`config.mk`:
```
export PLATFORM = ihp-sg13g2
export DESIGN_NAME = regfile_wb_arbiter
export DESIGN_NICKNAME = d
export VERILOG_FILES = /design/src/rtl/regfile_wb_arbiter.sv
export SDC_FILE = /design/constraint.sdc
export NUM_CORES = 1
export LEC_CHECK = 0
export BUFFER_PORTS_ARGS = -buffer_cell sg13g2_buf_2
export CAP_MARGIN = 5
export CORE_MARGIN = 35
export CORE_UTILIZATION = 54
export DETAILED_ROUTE_END_ITERATION = 8
export PLACE_DENSITY = 0.88
export SYNTH_ARGS = -nofsm -noshare
export SYNTH_HDL_FRONTEND = slang
export SYNTH_SLANG_ARGS = --single-unit
```
`constraint.sdc`:
```
create_clock -name clk -period 4.55 [get_ports clk]
set_clock_uncertainty 0.05 [all_clocks]
set_input_delay 0.91 -clock clk [delete_from_list [all_inputs] [get_ports clk]]
set_output_delay 0.91 -clock clk [all_outputs]
set_load 0.005 [all_outputs]
```
`src/rtl/regfile_wb_arbiter.sv`:
```
// regfile_wb_arbiter: shares the register file's single write port between two
// writeback sources.
//   Source A (in-order pipeline) has fixed priority.
//   Source B (long-latency unit) gets a forced grant once it has been blocked
//   for STARVE_MAX consecutive cycles.
// Ports:
//   clk, rst                    clock, asynchronous active-high reset
//   a_valid/a_addr/a_data       source A request;  a_ready  combinational accept
//   b_valid/b_addr/b_data       source B request;  b_ready  combinational accept
//   rWriteAddress/rWriteValue   registered register-file write address/data
//   regWrite                    registered register-file write enable
//   force_cnt                   saturating count of forced B grants
module regfile_wb_arbiter #(
  parameter int unsigned DATA_W     = 32,
  parameter int unsigned ADDR_W     = 5,
  parameter int unsigned STARVE_MAX = 4,
  parameter int unsigned CNT_W      = 8
) (
  input  logic              clk,
  input  logic              rst,
  input  logic              a_valid,
  output logic              a_ready,
  input  logic [ADDR_W-1:0] a_addr,
  input  logic [DATA_W-1:0] a_data,
  input  logic              b_valid,
  output logic              b_ready,
  input  logic [ADDR_W-1:0] b_addr,
  input  logic [DATA_W-1:0] b_data,
  output logic [ADDR_W-1:0] rWriteAddress,
  output logic [DATA_W-1:0] rWriteValue,
  output logic              regWrite,
  output logic [15:0]       force_cnt
);

  localparam int unsigned FCNT_W = 16;

  typedef enum logic {
    PRIO_A  = 1'b0,
    FORCE_B = 1'b1
  } state_e;

  state_e              state_q, state_d;
  logic [CNT_W-1:0]    wait_cnt_q, wait_cnt_d;
  logic [FCNT_W-1:0]   force_cnt_q, force_cnt_d;
  logic [ADDR_W-1:0]   waddr_q;
  logic [DATA_W-1:0]   wdata_q;
  logic                wen_q;
  logic                a_xfer;
  logic                b_xfer;

  // State, starvation counter and forced-grant counter registers
  always_ff @(posedge clk or posedge rst) begin
    if (rst) begin
      state_q     <= PRIO_A;
      wait_cnt_q  <= '0;
      force_cnt_q <= '0;
    end else begin
      state_q     <= state_d;
      wait_cnt_q  <= wait_cnt_d;
      force_cnt_q <= force_cnt_d;
    end
  end

  // Next-state, starvation tracking and ready generation
  always_comb begin
    state_d     = state_q;
    wait_cnt_d  = wait_cnt_q;
    force_cnt_d = force_cnt_q;
    a_ready     = 1'b0;
    b_ready     = 1'b0;
    case (state_q)
      PRIO_A: begin
        a_ready = 1'b1;
        b_ready = !a_valid;
        if (b_valid && a_valid) begin
          // B blocked this cycle; the STARVE_MAX-th blocked cycle arms the force
          wait_cnt_d = wait_cnt_q + CNT_W'(1);
          if (wait_cnt_q == CNT_W'(STARVE_MAX - 1)) begin
            state_d = FORCE_B;
          end
        end else begin
          wait_cnt_d = '0;
        end
      end
      FORCE_B: begin
        b_ready = 1'b1;
        // A dropped b_valid is illegal; wait here until B re-presents
        if (b_valid) begin
          state_d    = PRIO_A;
          wait_cnt_d = '0;
          if (force_cnt_q != {FCNT_W{1'b1}}) begin
            force_cnt_d = force_cnt_q + FCNT_W'(1);
          end
        end
      end
      default: begin
        state_d    = PRIO_A;
        wait_cnt_d = '0;
      end
    endcase
  end

  assign a_xfer = a_valid && a_ready;
  assign b_xfer = b_valid && b_ready;

  // Register-file write stage; r0 writes are accepted but never enable the write
  always_ff @(posedge clk or posedge rst) begin
    if (rst) begin
      waddr_q <= '0;
      wdata_q <= '0;
      wen_q   <= 1'b0;
    end else if (a_xfer) begin
      waddr_q <= a_addr;
      wdata_q <= a_data;
      wen_q   <= (a_addr != '0);
    end else if (b_xfer) begin
      waddr_q <= b_addr;
      wdata_q <= b_data;
      wen_q   <= (b_addr != '0);
    end else begin
      wen_q   <= 1'b0;
    end
  end

  assign rWriteAddress = waddr_q;
  assign rWriteValue   = wdata_q;
  assign regWrite      = wen_q;
  assign force_cnt     = force_cnt_q;

endmodule

```
* Yosys cells after proc, flatten, opt, wreduce, memory -nomap -nowiden *
Index checks and enable logic that the tools add are counted.

storage, ports and cells
  input port bits = 78
  output and inout port bits = 56
  bits in registers = 63

cells by class
  add/subtract/negate cells = 2
  reduce and logical (&&, ||, !) cells = 8
  bitwise logic cells = 1
  eq/ne operators = 3
  muxes and demuxes = 15

operators with widths
  cell                     number
  $mux W32                 2
  $add A16 B1 Y16 const B  1
  $mux W8                  2
  $ne A16 B16 Y1 const B   1
  $pmux W8 S2              1
  $mux W5                  2
  $reduce_bool A5 Y1       2
  $add A8 B1 Y8 const B    1
  $eq A8 B2 Y1 const B     1
  $mux W1                  6
  $pmux W1 S2              2
  $logic_and A1 B1 Y1      3
  $reduce_and A3 Y1        1
  $ne A2 B2 Y1 const B     1
  $reduce_bool A2 Y1       1
  $logic_not A1 Y1         1
  $not A1 Y1               1

* Longest topological paths before layout *
Gate-level depths: netlist of the first run.

  depth in word-level cells = 5
  mapped depth = 5
  mapped depth without buffers = 4

* Least setup slack after synthesis of the first run *
OpenSTA, ideal clock, no wires.

  kind = in2out
  from = in a_valid
  to = out b_ready
  setup slack = 2.104 ns
  buffers on the path = 3
  stages on the path = 5
  arrival = 1.486 ns
  cells stage by stage = nor2b_1 buf_1 buf_1 buf_1 inv_1

on the way
  cells in the longest elaborated chain, start to end = 2

ends and longest elaborated chain
  what              RTL line  source
  start, declared   21        input logic a_valid,
  $logic_not A1 Y1  74        b_ready = !a_valid;
  $pmux W1 S2       71        case (state_q)
  end, declared     26        output logic b_ready,

Every way passes these cells.

* Worst setup path in the final report of the first run *
Same ends and word-level chain as after synthesis.

==> results by group, run 1 <==
Synth
  • Synth unique cells: 26
  • Post-synthesis sequential element count: 63
  • Cell taking the most area after synthesis: dfrbpq_1
  • Multiplexer share of the synthesized area: 1.30%
  • Main combinational cell family by area after synthesis: simple AND/OR/NAND/NOR gates
  • Complex-gate fraction of the synthesized area: 15.5%
  • Area share of and/or/nand/nor cells after synthesis: 22.4%
  • Mean instance size in the synthesized netlist: 16.5 um2
  • Main area contributors after synthesis: dfrbpq_1 (55%), a21oi_1 (7.7%), o21ai_1 (7.3%), nor2b_1 (6.5%), nand2_1 (6.1%)
  • List of most frequent post-synthesis cells: dfrbpq_1 (63), a21oi_1 (47), nand2_1 (47), o21ai_1 (45), nor2b_1 (40)
  • Syn Inst Count: 337
  • Proportion of netlist area held by the largest area contributor: 55.5%
  • Sequential cell area fraction in the yosys report: 55.5%
  • Post-synthesis instance area: 5560 um2
  • Top-count cell post-synth: dfrbpq_1
  • Xor/xnor cell area share of the yosys netlist: 2.09%
  • Syn_nets: 415
  • Count of yosys warnings during synthesis: 1
  • Post-synth top flop: dfrbpq_1

Clock tree
  • Clock insertion delay at the later pin of the skew report: 330 ps
  • Clk sinks: 63
  • Clock H-tree levels: 4
  • CTS buffer count: 17
  • Post-CTS sizing: 0
  • # hold bufs at CTS: 0
  • Number of buffers on the longest clock path: 2
  • Clock Pin Slew Worst Setup and Hold Paths: 30 ps
  • CTS root buf: buf_4
  • Post-CTS Setup Bufs: 0
  • Clock tree from TritonCTS: built

Placement
  • # port buffers: 133
  • Placement-stage cell area: 6860 um2
  • Setup Slack @ Placement: 2120 ps
  • Cell count after placement: 485
  • Last weighted congestion value of the routability-driven placer: 0.611
  • DP Wirelength: 12.7 mm

Timing
  • Setup TNS: 0 ps
  • Final count of negative-setup-slack endpoints: 0
  • Relative slew slack: 86.0%
  • Transition time at the pin with the least slew margin: 350 ps
  • Post-route fraction of the period consumed by the critical path: 53.2%
  • Achievable Freq: 413 MHz
  • Hold Fails Final Rpt: 0
  • Number of max-fanout violations in the final report: 1
  • Period minus WS final: 2420 ps
  • Number of max-slew violations in the final report: 0
  • Setup repair after global routing missed its margin: false
  • Hold slack final: 255 ps
  • Setup ws final: 2130 ps

Detailed routing
  • Vias per cell: 5.75
  • Drt total wl: 14.9 mm
  • Count of nets left with antenna violations after detail routing: 0
  • Via count: 2,893
  • Detail-routed net length per standard cell: 29.6 um
  • Number of detailed-route iterations in the first pass: 4
  • Post-route DRC: 0
  • Starting DRT DRC Count: 193

Die
  • Vertical die dimension: 172 um
  • Total number of tap cells: 0
  • Starting Density: 55.9%
  • Standard-cell row count: 26
  • Horizontal die dimension: 172 um
  • Floorplan Core Area: 9950 um2
  • Number of I/O pins: 134
  • Total Die Area: 29,400 um2

Finish
  • Fillcell total: 448
  • Post-route cell area: 7260 um2
  • Antenna diode count: 0
  • Growth of design area from synthesis to finish: 30.5%
  • Fin nets: 582
  • Final Instance Count excl. Fillers: 503
  • Share of final-layout standard cells stronger than drive strength 1: 30.0%
  • Share of the core filled with cells in the final layout: 72.9%

Pwr
  • Leakage power total: 222 nW
  • Power per Cell Area: 181 nW/um2
  • Post-route total power: 1.32 mW
  • Worst voltage drop across the vdd grid: 0.00173 V

GRT
  • Global-route wire length before repair: 21.3 mm
  • Overall routing resource usage: 6.77%
  • Maximum number of pins on one net before global-route repair: 17
  • Overflow after GRT: 0
  • Number of global-route vias before repair: 2,938
  • Antenna violations before repair: 0

Setup path
  • Slowest library cell on the worst path: nor2b_1
  • Crit path capture type: primary output
  • Ordered cell list for the critical path: buf_2 > nor2b_1 > inv_1 > buf_2
  • Maximum net fanout on the critical path: 8
  • Most prevalent standard cell on the critical path: buf_2
  • Crit path max-delay family: simple AND/OR/NAND/NOR gates
  • CP bufs+invs: 3
  • Worst stage delay on the critical path: 310 ps
  • Startpoint Class: primary input
  • Required time reported for the critical path endpoint: 3590 ps
  • Crit Path Category: in -> out
  • Worst path arrival time: 1460 ps

Run
  • Max-cap violation count: 0

Status
  • Result of the run: finished, violations left
  • Violations in the final reports: max-fanout violations

Hold path
  • Min-delay worst type: reg -> reg
-- kinds of logic (layout without fill, tap and decap cells) --
logic type	Yosys count	count (layout)
and+or+nand+nor	143	143
AOI/OAI and AO/OA	94	94
DFF	63	63
buffers and inverters	25	191
xor gates and xnor gates	8	8
muxes	4	4
-- worst reg2reg max path, stage delays in order, from the launching register on --
cell and delay, ps:
dfrbpq_1 250, nand4_1 320, nor4_2 290, and4_1 230, mux2_1 160
-- final timing paths --
| path | start | to | slack, ps | cells after the start |
|---|---|---|---|---|
| worst max-delay path | a_valid | b_ready | 2130 | 4 |
| worst min-delay path | force_cnt[8] | force_cnt[8] | 260 | 1 |
| worst max register to register | state_q | force_cnt[14] | 3120 | 4 |
| worst min register to register | force_cnt[8] | force_cnt[8] | 260 | 1 |
| max in group asynchronous | rst | force_cnt[15] | 2850 | 5 |
| min in group asynchronous | rst | rWriteValue[18] | 860 | 2 |
-- layout by cell type (no fill, tap or decap), drive strengths merged --
cell,count
a21o,2
a21oi,47
and2,4
and3,2
and4,1
buf,183
dfrbpq,63
inv,8
mux2,4
nand2,47
nand2b,2
nand3,9
nand3b,3
nand4,5
nor2,19
nor2b,40
nor3,3
nor4,3
o21ai,45
or2,1
or3,2
or4,2
xnor2,1
xor2,7
-- sequential cells by signal (all words and copies together) (netlist names) --
register and count:
force_cnt 16, rWriteAddress 5, rWriteValue 32, regWrite 1, state_q 1, wait_cnt_q 8
-- final cells by class --
type                    count  area (um2)  share of cell area [%]
repair buffers            166        1450                    19.9
clock inverters             1        5.44                  0.0750
clock buffers              17         392                    5.40
inverters                   7        38.1                   0.525
multi-input cells         249        2290                    31.6
flip-flops and latches     63        3090                    42.5
-- report_power, final --
part | internal (mW) | switching, mW
combinational | 0.0589 | 0.0569
sequential | 0.777 | 0.0102
clock | 0.265 | 0.148
total | 1.10 | 0.216
-- layer usage --
layer | routed length [um] | up-vias | share of wire (%) | track usage, %
Metal1 | - | 1529 | - | -
Metal2 | 7320 | 1307 | 49 | 15.9
Metal3 | 7290 | 57 | 49 | 11.6
Metal4 | 292 | 0 | 2.0 | 0
Metal5 | 0 | - | 0 | 0
No activity file was read; power rests on OpenSTA's default activity.
==> run 2, diff against run 1 <==
Settings changed: CORE_UTILIZATION 54 to 45, PLACE_DENSITY 0.88 to 0.78.
Clock period 4.55 ns to 2 ns, I/O delays scaled along.
==> results by group, run 2 (same netlist as run 1, synthesis figures left out) <==
Setup path
  • Required time reported for the critical path endpoint: 1550 ps (was 3590 ps)
  • Worst R2R Start: state_q (unchanged)
  • CP bufs+invs: 2 (was 3)
  • Startpoint Class: flip-flop (was primary input)
  • Crit path capture type: primary output (unchanged)
  • Worst path arrival time: 960 ps (was 1460 ps)
  • Worst setup path startpoint: state_q (was a_valid)
  • Slowest library cell on the worst path: dfrbpq_1 (was nor2b_1)
  • Ordered cell list for the critical path: nor2b_1 > inv_1 > buf_2 (was buf_2 > nor2b_1 > inv_1 > buf_2)
  • Crit Path Category: reg -> out (was in -> out)
  • Crit path max-delay family: flip-flops (was simple AND/OR/NAND/NOR gates)
  • Worst stage delay on the critical path: 230 ps (was 310 ps)
  • Maximum net fanout on the critical path: 8 (unchanged)

Placement
  • Setup Slack @ Placement: 418 ps (was 2120 ps)
  • Last weighted congestion value of the routability-driven placer: 0.605 (was 0.611)
  • DP Wirelength: 12.9 mm (was 12.7 mm)
  • # port buffers: 133 (unchanged)

Detailed routing
  • Post-route DRC: 0 (unchanged)
  • Count of nets left with antenna violations after detail routing: 0 (unchanged)
  • Via count: 2,857 (was 2,893)
  • Detail-routed net length per standard cell: 29.8 um (was 29.6 um)
  • Number of detailed-route iterations in the first pass: 4 (unchanged)
  • Starting DRT DRC Count: 137 (was 193)
  • Vias per cell: 5.65 (was 5.75)
  • Drt total wl: 15.1 mm (was 14.9 mm)

Timing
  • Transition time at the pin with the least slew margin: 345 ps (was 350 ps)
  • Setup repair after global routing missed its margin: false (unchanged)
  • Final count of negative-setup-slack endpoints: 0 (unchanged)
  • Setup TNS: 0 ps (unchanged)
  • Achievable Freq: 708 MHz
  • Hold Fails Final Rpt: 0 (unchanged)
  • Number of max-fanout violations in the final report: 1 (unchanged)
  • Period minus WS final: 1410 ps
  • Number of max-slew violations in the final report: 0 (unchanged)
  • Post-route fraction of the period consumed by the critical path: 70.7%
  • Relative slew slack: 86.2% (was 86.0%)
  • Setup ws final: 587 ps (was 2130 ps)

Hold path
  • Min-delay worst type: in -> reg (was reg -> reg)
  • Source of the worst hold timing path: a_data[8] (was force_cnt[8])

Die
  • Number of I/O pins: 134 (unchanged)
  • Floorplan Core Area: 11,700 um2 (was 9950 um2)
  • Standard-cell row count: 28 (was 26)
  • Vertical die dimension: 181 um (was 172 um)
  • Total number of tap cells: 0 (unchanged)
  • Horizontal die dimension: 181 um (was 172 um)
  • Starting Density: 47.4% (was 55.9%)
  • Total Die Area: 32,800 um2 (was 29,400 um2)

Finish
  • Growth of design area from synthesis to finish: 30.9% (was 30.5%)
  • Commonest cells after routing, fill and taps aside: buf_2 (134), dfrbpq_1 (63), nand2_1 (47), a21oi_1 (47), o21ai_1 (45) (was buf_2 (133), dfrbpq_1 (63), nand2_1 (47), a21oi_1 (47), o21ai_1 (45))
  • Largest register FFs: 32 (unchanged)
  • Antenna diode count: 0 (unchanged)
  • Most frequent standard cell in the layout excluding fill and tap cells: buf_2 (unchanged)
  • Fin nets: 585 (was 582)
  • Share of final-layout standard cells stronger than drive strength 1: 30.0% (about the same)

Clock tree
  • CTS buffer count: 17 (unchanged)
  • Clock H-tree levels: 4 (unchanged)
  • Number of buffers on the longest clock path: 2 (unchanged)
  • Clock Pin Slew Worst Setup and Hold Paths: 30 ps (about the same)
  • Post-CTS sizing: 0 (unchanged)
  • Post-CTS Setup Bufs: 0 (unchanged)
  • Clock tree from TritonCTS: built (unchanged)
  • Clock insertion delay at the later pin of the skew report: 330 ps (about the same)
  • CTS root buf: buf_4 (unchanged)
  • # hold bufs at CTS: 0 (unchanged)
  • Clk sinks: 63 (unchanged)

Status
  • Violations in the final reports: max-fanout violations (unchanged)
  • Result of the run: finished, violations left (unchanged)

Run
  • Max-cap violation count: 0 (unchanged)

Pwr
  • Power per Cell Area: 413 nW/um2 (was 181 nW/um2)
  • Post-route total power: 3.01 mW (was 1.32 mW)
  • Leakage power total: 321 nW (was 222 nW)
  • Worst voltage drop across the vdd grid: 0.00447 V (was 0.00173 V)

GRT
  • Number of global-route vias before repair: 2,940 (was 2,938)
  • Overall routing resource usage: 6.06% (was 6.77%)
  • Global-route wire length before repair: 21.8 mm (was 21.3 mm)
  • Overflow after GRT: 0 (unchanged)
  • Antenna violations before repair: 0 (unchanged)
  • Maximum number of pins on one net before global-route repair: 17 (unchanged)
[run 2: cell count changes in the layout (fill, tap and decap cells not counted)]
cell	before	now
buf_1	33	35
buf_2	133	134
[run 2: through the flow]
step | utilization (%) | std cells | cell area, um2 | hold WS, ps
CTS | 62.1 | 506 | 7280 | 162
global placement | 58.7 | 488 | 6890 | 241
floorplan | - | 337 | 5560 | 221
global route | 62.1 | 506 | 7280 | 148
detailed placement | 58.7 | 488 | 6890 | 252
finish | 62.1 | 506 | 7280 | 172
[run 2: final timing paths]
path,endpoint,slack (ps),depth (start not counted)
max,b_ready,590,3
min in group asynchronous,rWriteValue[16],360,2
min reg2reg,force_cnt[15],260,1
max reg2reg,force_cnt[14],760,4
min,rWriteValue[8],170,3
max in group asynchronous,force_cnt[5],1040,4
[run 2: cell type report]
type                       instances  area (um2)
fill                             632        4450
sequential                        63        3090
multi-input combinational        249        2290
timing repair buffer             169        1470
clock buffer                      17         392
inverter                           7        38.1
clock inverter                     1        5.44
[run 2: worst reg2reg max path, delay by kind of cell (launching register included)]
family	cells	stage delay, ps
AND/OR/NAND/NOR	3	660
multiplexers	1	160
flip-flops	1	250
[run 2: routing by layer]
layer	routed length, um	global-route usage [%]	vias to the layer above	share of wire (%)
Metal1	-	-	1530	-
Metal2	7880	14.6	1300	52
Metal3	7060	10.1	27	47
Metal4	152	0	0	1.0
Metal5	0	0	-	0
[run 2: power by group]
| group | switching (mW) | internal [mW] |
|---|---|---|
| clock | 0.350 | 0.603 |
| combinational | 0.127 | 0.135 |
| sequential | 0.0240 | 1.77 |
| total | 0.501 | 2.51 |
==> run 3, diff against run 2 <==
Settings changed: ABC_AREA set to 1.
Clock period 2 ns to 1.26 ns, I/O delays scaled along.
==> results by group, run 3 <==
Timing
  • Transition time at the pin with the least slew margin: 225 ps (was 345 ps)
  • Setup TNS: -2750 ps (was 0 ps)
  • Number of max-fanout violations in the final report: 1 (unchanged)
  • Hold Fails Final Rpt: 0 (unchanged)
  • Period minus WS final: 1450 ps
  • Post-route fraction of the period consumed by the critical path: 115%
  • Achievable Freq: 688 MHz
  • Final count of negative-setup-slack endpoints: 16 (was 0)
  • Relative slew slack: 91.0% (was 86.2%)
  • Number of max-slew violations in the final report: 0 (unchanged)
  • Setup ws final: -194 ps (was 587 ps)
  • Setup repair after global routing missed its margin: true (was false)

Detailed routing
  • Via count: 3,140 (was 2,857)
  • Starting DRT DRC Count: 156 (was 137)
  • Highest metal layer used by the detailed router: Metal4 (unchanged)
  • Total Metal4 wirelength after detailed routing: 769 um (was 152 um)
  • Drt total wl: 16.4 mm (was 15.1 mm)
  • Vias per cell: 5.39 (was 5.65)
  • Number of detailed-route iterations in the first pass: 4 (unchanged)
  • Count of nets left with antenna violations after detail routing: 0 (unchanged)
  • Post-route DRC: 0 (unchanged)
  • Metal3 WL: 6.59 mm (was 7.06 mm)
  • Detail-routed net length per standard cell: 28.1 um (was 29.8 um)
  • Length of routed wiring on Metal2: 9.05 mm (was 7.88 mm)

Pwr
  • Power per Cell Area: 637 nW/um2 (was 413 nW/um2)
  • Switching portion of total power: 17.2% (was 16.7%)
  • Sequential share of power: 57.7% (was 59.6%)
  • Share of power burned in combinational logic: 8.8% (was 8.7%)
  • Post-route total power: 4.99 mW (was 3.01 mW)
  • Internal power: 4.13 mW (was 2.51 mW)
  • Worst voltage drop across the vdd grid: 0.0147 V (was 0.00447 V)
  • Clock network power share: 33.6% (was 31.7%)
  • Net switching power: 860 uW (was 501 uW)
  • Leakage power total: 299 nW (was 321 nW)

Die
  • Standard-cell row count: 28 (unchanged)
  • Number of I/O pins: 134 (unchanged)
  • Starting Density: 48.0% (was 47.4%)
  • Vertical die dimension: 182 um (was 181 um)
  • Total number of tap cells: 0 (unchanged)
  • Total Die Area: 33,300 um2 (was 32,800 um2)
  • Horizontal die dimension: 182 um (was 181 um)
  • Floorplan Core Area: 11,800 um2 (was 11,700 um2)

Setup path
  • Startpoint Class: flip-flop (unchanged)
  • Worst R2R Start: force_cnt[1] (was state_q)
  • Endpoint of the lowest-slack register-to-register path: force_cnt[10] (was force_cnt[14])
  • Worst path arrival time: 1620 ps (was 960 ps)
  • Crit Path Category: reg -> reg (was reg -> out)
  • Reg-to-reg slack, setup: -190 ps (was 760 ps)
  • Worst setup path startpoint: force_cnt[1] (was state_q)
  • Crit path capture type: flip-flop (was primary output)
  • Required time reported for the critical path endpoint: 1420 ps (was 1550 ps)
  • Maximum net fanout on the critical path: 8 (unchanged)
  • Path depth of the worst reg2reg path: 12 (was 4)

Clock tree
  • Clock tree from TritonCTS: built (unchanged)
  • CTS root buf: buf_4 (unchanged)
  • Clk sinks: 63 (unchanged)
  • Number of buffers on the longest clock path: 2 (unchanged)
  • Clock insertion delay at the later pin of the skew report: 330 ps (about the same)
  • Clock H-tree levels: 4 (unchanged)
  • CTS buffer count: 17 (unchanged)
  • Clock Pin Slew Worst Setup and Hold Paths: 30 ps (about the same)

Finish
  • Fin nets: 648 (was 585)
  • Antenna diode count: 0 (unchanged)
  • Largest register FFs: 32 (unchanged)
  • Growth of design area from synthesis to finish: 37.9% (was 30.9%)
  • Commonest cells after routing, fill and taps aside: buf_2 (138), nand2_1 (96), nand3_1 (90) (was buf_2 (134), dfrbpq_1 (63), nand2_1 (47), a21oi_1 (47), o21ai_1 (45))
  • Share of final-layout standard cells stronger than drive strength 1: 33.3% (was 30.0%)
  • Post-route cell area: 7840 um2 (was 7280 um2)
  • Most frequent standard cell in the layout excluding fill and tap cells: buf_2 (unchanged)
  • Share of the core filled with cells in the final layout: 66.2% (was 62.1%)

GRT
  • Overall routing resource usage: 6.62% (was 6.06%)
  • Antenna violations before repair: 0 (unchanged)
  • Maximum number of pins on one net before global-route repair: 17 (unchanged)
  • Number of global-route vias before repair: 3,274 (was 2,940)
  • Global-route wire length before repair: 24.0 mm (was 21.8 mm)
  • Overflow after GRT: 0 (unchanged)

Placement
  • # port buffers: 133 (unchanged)
  • Setup Slack @ Placement: -195 ps (was 418 ps)
  • DP Wirelength: 13.8 mm (was 12.9 mm)
  • Last weighted congestion value of the routability-driven placer: 0.572 (was 0.605)
  • Placement-stage cell area: 7280 um2 (was 6890 um2)

Status
  • Violations in the final reports: max-fanout violations, negative setup slack (was max-fanout violations)
  • Result of the run: finished, violations left (unchanged)

Hold path
  • Hold EP: rWriteValue[28] (was rWriteValue[8])
  • Min-delay worst type: in -> reg (unchanged)
  • Number of cells traversed by the worst hold path: 3 (unchanged)
  • Source of the worst hold timing path: a_data[28] (was a_data[8])

Synth
  • Post-synthesis instance area: 5680 um2 (was 5560 um2)
  • Mean instance size in the synthesized netlist: 15.1 um2 (was 16.5 um2)
  • Sequential cell area fraction in the yosys report: 54.3% (was 55.5%)
  • List of most frequent post-synthesis cells: nand2_1 (104), nand3_1 (90), dfrbpq_1 (63), inv_1 (26), nor2_1 (18) (was dfrbpq_1 (63), a21oi_1 (47), nand2_1 (47), o21ai_1 (45), nor2b_1 (40))
  • Cell taking the most area after synthesis: dfrbpq_1 (unchanged)
  • Count of yosys warnings during synthesis: 1 (unchanged)
  • Syn_nets: 453 (was 415)
  • Syn Inst Count: 375 (was 337)
  • Top-count cell post-synth: nand2_1 (was dfrbpq_1)
  • Synth unique cells: 21 (was 26)
  • Main area contributors after synthesis: dfrbpq_1 (54%), nand3_1 (14%), nand2_1 (13%), inv_1 (2.5%), nand2_2 (2.3%) (was dfrbpq_1 (55%), a21oi_1 (7.7%), o21ai_1 (7.3%), nor2b_1 (6.5%), nand2_1 (6.1%))
  • Post-synth top flop: dfrbpq_1 (unchanged)
  • Proportion of netlist area held by the largest area contributor: 54.3% (was 55.5%)
  • Post-synthesis sequential element count: 63 (unchanged)

Run
  • Max-cap violation count: 0 (unchanged)
## run 3: cell types whose count changed in the layout (fill, tap and decap cells not counted), sizes merged, moves of 3 or more
cell    change
and2        -4
buf        +40
nand3b      -3
nand2      +69
nand4       -4
a21oi      -37
nor3        +5
o21ai      -39
inv        +19
mux2        -4
xor2        -4
nand3      +81
xnor2       +3
nor2b      -36
## run 3: cell type report
cell class	count	area (um2)
Clock buffer	31	494
Sequential cell	63	3090
Clock inverter	1	5.44
Inverter	26	147
Fill cell	613	4000
Multi-Input combinational cell	267	2340
Timing Repair Buffer	195	1760
## run 3: logic make-up (layout without fill, tap and decap cells)
| kind of cell | Yosys count | after routing | share of synthesized area (%) |
|---|---|---|---|
| buffers and inverters | 45 | 253 | 5.24 |
| DFF | 63 | 63 | 54.3 |
| and+or+nand+nor | 241 | 241 | 35.5 |
| AOI/OAI and AO/OA | 19 | 19 | 3.16 |
| xor gates and xnor gates | 7 | 7 | 1.79 |
## run 3: worst max path at each step
stage	end	depth (start not counted)	slack, ps
after detailed placement	force_cnt[8]	11	-200
after global placement	force_cnt[12]	11	-100
final	force_cnt[10]	12	-190
after floorplan	force_cnt[4]	11	-390
after global routing	force_cnt[10]	12	-350
after CTS	force_cnt[8]	12	-200
## run 3: power by group through the flow
| stage | sequential (mW) | combinational [mW] | clock, mW |
|---|---|---|---|
| 4_1_cts | 2.88 | 0.445 | 1.70 |
| 3_5_place_dp | 2.90 | 0.442 | 0 |
| 3_3_place_gp | 2.90 | 0.429 | 0 |
| 6_report | 2.88 | 0.438 | 1.67 |
| 2_1_floorplan | 2.90 | 0.150 | 0 |
| 5_1_grt | 2.88 | 0.484 | 1.79 |
## run 3: metrics by stage
stage | hold WS, ps | instances
detailed placement | 245 | 550
global placement | 238 | 550
CTS | 48.0 | 583
finish | 61.4 | 583
global route | 39.8 | 583
floorplan | 214 | 375
## run 3: layer usage
metal,GRT usage (%),up-vias
Metal5,0,-
Metal4,0.584,0
Metal3,9.71,79
Metal2,17.0,1376
Metal1,-,1685
## run 3: what timing repair did
action / CTS / global route
setup endpoints to repair: 17 / 18
setup buffers: 1 / 0
resized for setup: 9 / 4
pin swaps: 1 / 0
hold buffers: 0 / 0
## run 3: critical path, stage by stage (launching register included)
cell and delay [ps]:
dfrbpq_2 190, nand2_2 60, nor3_2 90, nand4_1 170
nor3_2 110, nand3_1 130, nor3_2 100, nand3_1 100
buf_1 90, nand2_2 50, buf_8 100, nand2_1 50
nand2_1 40
